--- src/rtl/bsg_cache_amo_rmw_pkg.sv ---
// Shared types for the AMO read-modify-write engine: opcodes, AMO subops,
// support-level masks, engine states and the opcode decode helper.
package bsg_cache_amo_rmw_pkg;

  typedef enum logic [5:0] {
    e_cache_ld        = 6'b000011,
    e_cache_sd        = 6'b001011,
    e_cache_amoswap_w = 6'b100000,
    e_cache_amoadd_w  = 6'b100001,
    e_cache_amoxor_w  = 6'b100010,
    e_cache_amoand_w  = 6'b100011,
    e_cache_amoor_w   = 6'b100100,
    e_cache_amomin_w  = 6'b100101,
    e_cache_amomax_w  = 6'b100110,
    e_cache_amominu_w = 6'b100111,
    e_cache_amomaxu_w = 6'b101000,
    e_cache_amoswap_d = 6'b110000,
    e_cache_amoadd_d  = 6'b110001,
    e_cache_amoxor_d  = 6'b110010,
    e_cache_amoand_d  = 6'b110011,
    e_cache_amoor_d   = 6'b110100,
    e_cache_amomin_d  = 6'b110101,
    e_cache_amomax_d  = 6'b110110,
    e_cache_amominu_d = 6'b110111,
    e_cache_amomaxu_d = 6'b111000
  } bsg_cache_opcode_e;

  typedef enum logic [3:0] {
    e_cache_amo_swap = 4'd0,
    e_cache_amo_add  = 4'd1,
    e_cache_amo_xor  = 4'd2,
    e_cache_amo_and  = 4'd3,
    e_cache_amo_or   = 4'd4,
    e_cache_amo_min  = 4'd5,
    e_cache_amo_max  = 4'd6,
    e_cache_amo_minu = 4'd7,
    e_cache_amo_maxu = 4'd8
  } bsg_cache_amo_subop_e;

  // One bit per 4-bit subop code so any decoded value can index the mask.
  localparam int amo_level_width_lp = 16;
  localparam logic [amo_level_width_lp-1:0] amo_support_level_none_lp       = 16'h0000;
  localparam logic [amo_level_width_lp-1:0] amo_support_level_swap_lp       = 16'h0001;
  localparam logic [amo_level_width_lp-1:0] amo_support_level_logical_lp    = 16'h001D;
  localparam logic [amo_level_width_lp-1:0] amo_support_level_arithmetic_lp = 16'h01FF;

  typedef enum logic [2:0] {
    e_amo_idle,
    e_amo_rd_req,
    e_amo_rd_wait,
    e_amo_wr_req,
    e_amo_resp
  } bsg_cache_amo_rmw_state_e;

  typedef struct packed {
    bsg_cache_amo_subop_e subop;
    logic                 is_d;
  } bsg_cache_amo_decode_s;

  function automatic bsg_cache_amo_decode_s bsg_cache_amo_decode(input bsg_cache_opcode_e op);
    bsg_cache_amo_decode_s dec;
    dec.subop = bsg_cache_amo_subop_e'(op[3:0]);
    dec.is_d  = op[4];
    return dec;
  endfunction

endpackage

--- src/rtl/bsg_cache_amo_rmw_if.sv ---
// Request, memory and response signals of the AMO engine; slave is the
// engine's view, master the surrounding pipeline/memory view.
interface bsg_cache_amo_rmw_if
  import bsg_cache_amo_rmw_pkg::*;
#(
  parameter int data_width_p = 64,
  parameter int addr_width_p = 32,
  parameter int id_width_p   = 4
);
  logic                      v_i;
  logic                      ready_and_o;
  bsg_cache_opcode_e         opcode_i;
  logic [addr_width_p-1:0]   addr_i;
  logic [data_width_p-1:0]   data_i;
  logic [id_width_p-1:0]     id_i;

  logic                      mem_v_o;
  logic                      mem_w_o;
  logic [addr_width_p-1:0]   mem_addr_o;
  logic [data_width_p-1:0]   mem_data_o;
  logic [data_width_p/8-1:0] mem_mask_o;
  logic                      mem_ready_and_i;
  logic                      mem_v_i;
  logic [data_width_p-1:0]   mem_data_i;

  logic                      v_o;
  logic [data_width_p-1:0]   data_o;
  logic                      err_o;
  logic [id_width_p-1:0]     id_o;
  logic                      yumi_i;

  modport slave (
    input  v_i, opcode_i, addr_i, data_i, id_i,
    input  mem_ready_and_i, mem_v_i, mem_data_i, yumi_i,
    output ready_and_o, mem_v_o, mem_w_o, mem_addr_o, mem_data_o, mem_mask_o,
    output v_o, data_o, err_o, id_o
  );

  modport master (
    output v_i, opcode_i, addr_i, data_i, id_i,
    output mem_ready_and_i, mem_v_i, mem_data_i, yumi_i,
    input  ready_and_o, mem_v_o, mem_w_o, mem_addr_o, mem_data_o, mem_mask_o,
    input  v_o, data_o, err_o, id_o
  );
endinterface

--- src/rtl/bsg_cache_amo_alu.sv ---
// Combinational AMO ALU at a given operand width; min/max keep the memory
// value on equal operands.
module bsg_cache_amo_alu
  import bsg_cache_amo_rmw_pkg::*;
#(
  parameter int width_p = 64
) (
  input  bsg_cache_amo_subop_e subop,
  input  logic [width_p-1:0]   mem_data,
  input  logic [width_p-1:0]   req_data,
  output logic [width_p-1:0]   result
);
  always_comb begin
    result = mem_data;
    case (subop)
      e_cache_amo_swap: result = req_data;
      e_cache_amo_add:  result = mem_data + req_data;
      e_cache_amo_xor:  result = mem_data ^ req_data;
      e_cache_amo_and:  result = mem_data & req_data;
      e_cache_amo_or:   result = mem_data | req_data;
      e_cache_amo_min:  result = ($signed(mem_data) <= $signed(req_data)) ? mem_data : req_data;
      e_cache_amo_max:  result = ($signed(mem_data) >= $signed(req_data)) ? mem_data : req_data;
      e_cache_amo_minu: result = (mem_data <= req_data) ? mem_data : req_data;
      e_cache_amo_maxu: result = (mem_data >= req_data) ? mem_data : req_data;
      default:          result = mem_data;
    endcase
  end
endmodule

--- src/rtl/bsg_cache_amo_rmw.sv ---
// Atomic read-modify-write engine: read word, apply AMO, masked write-back,
// return old value. BSG_CACHE_AMO_RMW_MISALIGN_ERR_EN turns misaligned AMOs into errors.
module bsg_cache_amo_rmw
  import bsg_cache_amo_rmw_pkg::*;
#(
  parameter int data_width_p = 64,
  parameter int addr_width_p = 32,
  parameter int id_width_p   = 4,
  parameter logic [amo_level_width_lp-1:0] amo_support_level_p = amo_support_level_arithmetic_lp
) (
  input logic                clk_i,
  input logic                reset_i,
  bsg_cache_amo_rmw_if.slave bus
);
  localparam int mask_width_lp = data_width_p / 8;
  localparam int lanes_lp      = data_width_p / 32;
  localparam int lg_bytes_lp   = $clog2(mask_width_lp);
  localparam logic [addr_width_p-1:0] addr_keep_lp =
    {{(addr_width_p-lg_bytes_lp){1'b1}}, {lg_bytes_lp{1'b0}}};

  bsg_cache_amo_rmw_state_e state_r, state_n;
  bsg_cache_amo_decode_s    dec_in, dec_r;

  logic [addr_width_p-1:0]  addr_r;
  logic [data_width_p-1:0]  data_r, old_r, new_r, new_d;
  logic [id_width_p-1:0]    id_r;
  logic                     err_r;
  logic                     ready, accept, req_err, misalign, lane_sel;
  logic                     mem_v, mem_w, resp_v;
  logic [31:0]              mem_lane, new_w;
  logic [mask_width_lp-1:0] mask_w;

  assign dec_in = bsg_cache_amo_decode(bus.opcode_i);

`ifdef BSG_CACHE_AMO_RMW_MISALIGN_ERR_EN
  assign misalign = dec_in.is_d ? (bus.addr_i[2:0] != 3'b000) : (bus.addr_i[1:0] != 2'b00);
`else
  assign misalign = 1'b0;
`endif

  assign req_err = ~bus.opcode_i[5]
                 | ~amo_support_level_p[dec_in.subop]
                 | (dec_in.is_d & (data_width_p == 32))
                 | misalign;

  assign ready  = (state_r == e_amo_idle) & ~reset_i;
  assign accept = bus.v_i & ready;

  assign lane_sel = (data_width_p == 64) ? addr_r[2] : 1'b0;
  assign mem_lane = lane_sel ? bus.mem_data_i[data_width_p-1 -: 32] : bus.mem_data_i[31:0];

  bsg_cache_amo_alu #(.width_p(32)) alu_w (
    .subop    (dec_r.subop),
    .mem_data (mem_lane),
    .req_data (data_r[31:0]),
    .result   (new_w)
  );

  bsg_cache_amo_alu #(.width_p(data_width_p)) alu_d (
    .subop    (dec_r.subop),
    .mem_data (bus.mem_data_i),
    .req_data (data_r),
    .result   (new_d)
  );

  always_ff @(posedge clk_i or posedge reset_i) begin
    if (reset_i) begin
      state_r <= e_amo_idle;
      dec_r   <= '0;
      addr_r  <= '0;
      data_r  <= '0;
      id_r    <= '0;
      err_r   <= 1'b0;
      old_r   <= '0;
      new_r   <= '0;
    end else begin
      state_r <= state_n;
      if (accept) begin
        dec_r  <= dec_in;
        addr_r <= bus.addr_i;
        data_r <= bus.data_i;
        id_r   <= bus.id_i;
        err_r  <= req_err;
        old_r  <= '0;
      end
      // Old and new values are both captured here so WR_REQ/RESP see stable registers.
      if ((state_r == e_amo_rd_wait) && bus.mem_v_i) begin
        old_r <= dec_r.is_d ? bus.mem_data_i : data_width_p'(signed'(mem_lane));
        new_r <= dec_r.is_d ? new_d : {lanes_lp{new_w}};
      end
    end
  end

  always_comb begin
    state_n = state_r;
    mem_v   = 1'b0;
    mem_w   = 1'b0;
    resp_v  = 1'b0;
    case (state_r)
      e_amo_idle: begin
        if (accept) state_n = req_err ? e_amo_resp : e_amo_rd_req;
      end
      e_amo_rd_req: begin
        mem_v = 1'b1;
        if (bus.mem_ready_and_i) state_n = e_amo_rd_wait;
      end
      e_amo_rd_wait: begin
        if (bus.mem_v_i) state_n = e_amo_wr_req;
      end
      e_amo_wr_req: begin
        mem_v = 1'b1;
        mem_w = 1'b1;
        if (bus.mem_ready_and_i) state_n = e_amo_resp;
      end
      e_amo_resp: begin
        resp_v = 1'b1;
        if (bus.yumi_i) state_n = e_amo_idle;
      end
      default: state_n = e_amo_idle;
    endcase
  end

  always_comb begin
    mask_w = '0;
    if (lane_sel) mask_w[mask_width_lp-1 -: 4] = '1;
    else          mask_w[3:0] = '1;
  end

  assign bus.ready_and_o = ready;
  assign bus.mem_v_o     = mem_v;
  assign bus.mem_w_o     = mem_w;
  assign bus.mem_addr_o  = mem_v ? (addr_r & addr_keep_lp) : '0;
  assign bus.mem_data_o  = mem_w ? new_r : '0;
  assign bus.mem_mask_o  = mem_w ? (dec_r.is_d ? '1 : mask_w) : '0;
  assign bus.v_o         = resp_v;
  assign bus.data_o      = resp_v ? old_r : '0;
  assign bus.err_o       = resp_v & err_r;
  assign bus.id_o        = resp_v ? id_r : '0;

endmodule

--- src/flat_wrapper.sv ---
// flat-port wrapper written by rule: the top's interface ports become plain ports
module bsg_cache_amo_rmw_flat import bsg_cache_amo_rmw_pkg::*;
#(
  parameter int data_width_p = 64,
  parameter int addr_width_p = 32,
  parameter int id_width_p   = 4,
  parameter logic [amo_level_width_lp-1:0] amo_support_level_p = amo_support_level_arithmetic_lp
)
  (clk_i, reset_i, bus_v_i, bus_opcode_i, bus_addr_i, bus_data_i, bus_id_i, bus_mem_ready_and_i, bus_mem_v_i, bus_mem_data_i, bus_yumi_i, bus_ready_and_o, bus_mem_v_o, bus_mem_w_o, bus_mem_addr_o, bus_mem_data_o, bus_mem_mask_o, bus_v_o, bus_data_o, bus_err_o, bus_id_o);
  bsg_cache_amo_rmw_if #(.data_width_p(data_width_p), .addr_width_p(addr_width_p), .id_width_p(id_width_p)) bus_i ();
  input logic clk_i;
  input logic reset_i;
  input wire logic [$bits(bus_i.v_i)-1:0] bus_v_i;
  input wire logic [$bits(bus_i.opcode_i)-1:0] bus_opcode_i;
  input wire logic [$bits(bus_i.addr_i)-1:0] bus_addr_i;
  input wire logic [$bits(bus_i.data_i)-1:0] bus_data_i;
  input wire logic [$bits(bus_i.id_i)-1:0] bus_id_i;
  input wire logic [$bits(bus_i.mem_ready_and_i)-1:0] bus_mem_ready_and_i;
  input wire logic [$bits(bus_i.mem_v_i)-1:0] bus_mem_v_i;
  input wire logic [$bits(bus_i.mem_data_i)-1:0] bus_mem_data_i;
  input wire logic [$bits(bus_i.yumi_i)-1:0] bus_yumi_i;
  output wire logic [$bits(bus_i.ready_and_o)-1:0] bus_ready_and_o;
  output wire logic [$bits(bus_i.mem_v_o)-1:0] bus_mem_v_o;
  output wire logic [$bits(bus_i.mem_w_o)-1:0] bus_mem_w_o;
  output wire logic [$bits(bus_i.mem_addr_o)-1:0] bus_mem_addr_o;
  output wire logic [$bits(bus_i.mem_data_o)-1:0] bus_mem_data_o;
  output wire logic [$bits(bus_i.mem_mask_o)-1:0] bus_mem_mask_o;
  output wire logic [$bits(bus_i.v_o)-1:0] bus_v_o;
  output wire logic [$bits(bus_i.data_o)-1:0] bus_data_o;
  output wire logic [$bits(bus_i.err_o)-1:0] bus_err_o;
  output wire logic [$bits(bus_i.id_o)-1:0] bus_id_o;
  assign bus_i.v_i = bus_v_i;
  assign bus_i.opcode_i = bus_opcode_i;
  assign bus_i.addr_i = bus_addr_i;
  assign bus_i.data_i = bus_data_i;
  assign bus_i.id_i = bus_id_i;
  assign bus_i.mem_ready_and_i = bus_mem_ready_and_i;
  assign bus_i.mem_v_i = bus_mem_v_i;
  assign bus_i.mem_data_i = bus_mem_data_i;
  assign bus_i.yumi_i = bus_yumi_i;
  assign bus_ready_and_o = bus_i.ready_and_o;
  assign bus_mem_v_o = bus_i.mem_v_o;
  assign bus_mem_w_o = bus_i.mem_w_o;
  assign bus_mem_addr_o = bus_i.mem_addr_o;
  assign bus_mem_data_o = bus_i.mem_data_o;
  assign bus_mem_mask_o = bus_i.mem_mask_o;
  assign bus_v_o = bus_i.v_o;
  assign bus_data_o = bus_i.data_o;
  assign bus_err_o = bus_i.err_o;
  assign bus_id_o = bus_i.id_o;
  bsg_cache_amo_rmw #(.data_width_p(data_width_p), .addr_width_p(addr_width_p), .id_width_p(id_width_p), .amo_support_level_p(amo_support_level_p)) u_core (.clk_i(clk_i), .reset_i(reset_i), .bus(bus_i));
endmodule
--- config.mk ---
export PLATFORM = asap7
export DESIGN_NAME = bsg_cache_amo_rmw_flat
export DESIGN_NICKNAME = d
export VERILOG_FILES = /design/src/rtl/bsg_cache_amo_rmw_pkg.sv /design/src/rtl/bsg_cache_amo_rmw_if.sv /design/src/rtl/bsg_cache_amo_alu.sv /design/src/rtl/bsg_cache_amo_rmw.sv /design/src/flat_wrapper.sv
export SDC_FILE = /design/constraint.sdc
export NUM_CORES = 1
export LEC_CHECK = 0
export ABC_AREA = 1
export BUFFER_PORTS_ARGS = -buffer_cell BUFx3_ASAP7_75t_R
export CAP_MARGIN = 20
export CORE_MARGIN = 0.5
export CORE_UTILIZATION = 50
export CORNER = TC
export CTS_CLUSTER_DIAMETER = 8
export CTS_CLUSTER_SIZE = 30
export DETAILED_ROUTE_END_ITERATION = 10
export PLACE_DENSITY = 0.71
export SLEW_MARGIN = 5
export SYNTH_ARGS = -nofsm -noshare
export SYNTH_HDL_FRONTEND = slang
export SYNTH_HIERARCHICAL = 1
export SYNTH_MINIMUM_KEEP_SIZE = 0
export SYNTH_SLANG_ARGS = --single-unit
export TNS_END_PERCENT = 5
--- constraint.sdc ---
# times in ps, capacitances in fF
create_clock -name clk_i -period 2380 [get_ports clk_i]
set_clock_uncertainty 10 [all_clocks]
set_input_delay 0 -clock clk_i [delete_from_list [all_inputs] [get_ports clk_i]]
set_output_delay 0 -clock clk_i [all_outputs]
set_load 2 [all_outputs]
==> flow_summary.ini <==
[critical_path]
cp.required_ps = 2450
path_class = flop to flop
rrSetupSlack_ps = 1533
r2r-end = u_core/new_r[11]
reg2reg_depth = 11
timing.rr.start = u_core/dec_r[3]
timing.critical_path.from = u_core/dec_r[3]
cp_max_fo = 26
crit_path_end_kind = flop
start_kind = flop
cp.arrival_ps = 917

[route]
drtIter0Drc = 1103
drt-total-wl_um = 17600
ant_nets = 0
vias_per_cell = 7.67
vias = 47500
drtPass1Iterations = 5
drcViolationCount = 0
routedWlPerCell_um = 2.84

[floorplan]
rows = 116
io_pins = 353
die_area_um2 = 1050
start_util_pct = 50.3
core_area_um2 = 983
fp.dieW_um = 32.4
die_h_um = 32.4

[run]
maxCapViolCount = 0

[grt]
grt_max_degree = 117
grt_pass1_wl_um = 25000
grt.total_usage_pct = 19.7
overflow = 0
grt_pass1_vias = 41200

[clocking]
postCtsSetupBuffers = 0
cts_buffer_depth = 3
htree_levels = 1
clkSlewWorstSetupHoldPaths_ps = 19
cts_sinks = 235
cts_tree = built
clk_latency_ps = 107
cts_made_buffers = 22
cts-root-buf = BUFx8

[synthesis]
yosys_warnings = 35
synthFlopType = DFFASRHQNx1
ys_ff_latch = 235
ys_seq_area_share_pct = 18.0
postSynthCellCount = 4523
syn_area_per_cell_um2 = 0.109
ys_types = 45
async_reset_ff_share_pct = 100
syn-cell-area_um2 = 494

[hold_path]
hold_end = u_core/data_r[41]
holdCritPathClass = input port to flop
hold_start = bus_data_i[41]
min_path_cells = 8

[placed_design]
routabilityCongestion = 0.694
io_buffers = 347
dp_hpwl_um = 12400

[outcome]
status = complete, but fails checks
violations = max-slew violations

[sta]
finalSetupViolations = 0
rsz0062_at_grt = false
clock.fmax_mhz = 1180
hold_viol = 0
setup_tns_ps = 0
fin_crit_sh_pct = 35.6
worstMarginPinSlew_ps = 396
slew_headroom_pct = -23.9
fin_crit_ps = 847
slew_violations = 74

[final_layout]
drive_gt1_share_pct = 36.2
area_growth_syn_to_layout_pct = 22.9
fillers = 5276
diodes = 0
most-common-layout-cells = BUFx2, NOR2x1, INVx1, AO21x1, NAND2x1
final_common_cell = BUFx2
final_nets = 6061

[power]
total_power_mw = 2.01
ir_drop_uv = 1280
p_leak_nw = 476
powerDensity_nw_per_um2 = 3310
[worst max path at each step]
stage / to / slack [ps]
finish: u_core/new_r[11] / 1533
detailed placement: u_core/new_r[18] / 1572
global placement: u_core/new_r[18] / 1577
CTS: u_core/new_r[18] / 1560
global route: u_core/new_r[18] / 1525
floorplan: u_core/addr_r[17] / 1415
[critical path, cell delays in order, from the launching register on]
cell and delay [ps]:
DFFASRHQNx1 66, INVx1 58, INVx1 90, AO21x1 107, INVx1 133, NOR2x1 58
NAND3x2 72, BUFx3 67, NAND2x1 26, NAND3x1 22, AO21x1 32, AO21x1 23
[timing repair]
action | 4_1_cts | 5_1_grt
resized for setup | 0 | 0
hold buffers | 960 | 3
hold endpoints to repair | 318 | 3
[final cells by class]
cell class | instances | area (um^2) | area share, %
Clock inverter | 16 | 5.22 | 0.860
Tap cell | 291 | 8.49 | 1.40
Inverter | 629 | 28.2 | 4.66
Multi-Input combinational cell | 3403 | 354 | 58.3
Sequential cell | 235 | 89.1 | 14.7
Timing Repair Buffer | 1354 | 105 | 17.2
Tie cell | 238 | 10.4 | 1.72
Clock buffer | 24 | 7.00 | 1.15
[logic make-up after synthesis]
kind of cell / after synthesis / synth area share, %
buffers and inverters: 883 / 10.3
xor gates and xnor gates: 168 / 5.48
and+or+nand+nor: 1748 / 33.2
other: 2 / 0.0177
AOI/OAI and AO/OA: 1471 / 32.5
DFF: 235 / 18.0
adders and majority gates: 16 / 0.455
[routing by layer]
metal / global-route usage (%) / vias to the layer above / wire [um] / part of all wire, %
M1: - / 17100 / - / -
M2: 42.8 / 25100 / 5260 / 30
M3: 38.9 / 4655 / 8170 / 46
M4: 9.38 / 608 / 3280 / 19
M5: 5.39 / 20 / 850 / 4.8
M6: 0.0301 / 0 / 30 / 0.17
M7: 0 / - / 0 / 0
[per-stage QoR]
| stage | instance area [um^2] | utilization (%) | std cells | hold slack, ps | setup WS [ps] |
|---|---|---|---|---|---|
| detailed placement | 524 | 53.4 | 5187 | 13.3 | 1572 |
| global route | 607 | 61.7 | 6190 | 0.476 | 1525 |
| finish | 607 | 61.7 | 6190 | 3.68 | 1533 |
| global placement | 524 | 53.3 | 5186 | 13.1 | 1577 |
| CTS | 606 | 61.7 | 6187 | 0.215 | 1560 |
| floorplan | 504 | - | 4759 | -2.10 | 1415 |
[registers in the layout (all words and copies together) (netlist names)]
register,flops
u_core/new_r,64
u_core/addr_r,30
u_core/err_r,1
u_core/id_r,4
u_core/state_r,3
u_core/old_r,64
u_core/dec_r,5
u_core/data_r,64
[power by group]
| group | internal, mW | total (mW) | switching [mW] |
|---|---|---|---|
| combinational | 0.638 | 1.63 | 0.992 |
| sequential | 0.189 | 0.241 | 0.0518 |
| clock | 0.0705 | 0.137 | 0.0666 |
| total | 0.897 | 2.01 | 1.11 |
[cells in the mapped netlist, types with 42 or more instances]
cell         number  share of area (%)
NAND3x1          56                1.8
BUFx2           147                2.2
INVx1           592                5.2
NAND2x2          42                1.2
OA21x2          102                2.1
XOR2x2          100                3.2
AOI21x1         340                8.0
AO21x1          500                8.9
NAND2x1         465                8.2
NOR2x1          700                 12
BUFx3            72                1.3
XNOR2x2          61                2.0
AND2x2          314                5.6
AND3x1           65                1.2
DFFASRHQNx1     235                 18
AO221x1          61                1.8
OAI21x1         365                8.6
Note: power is estimated with default switching activity, not from simulation.
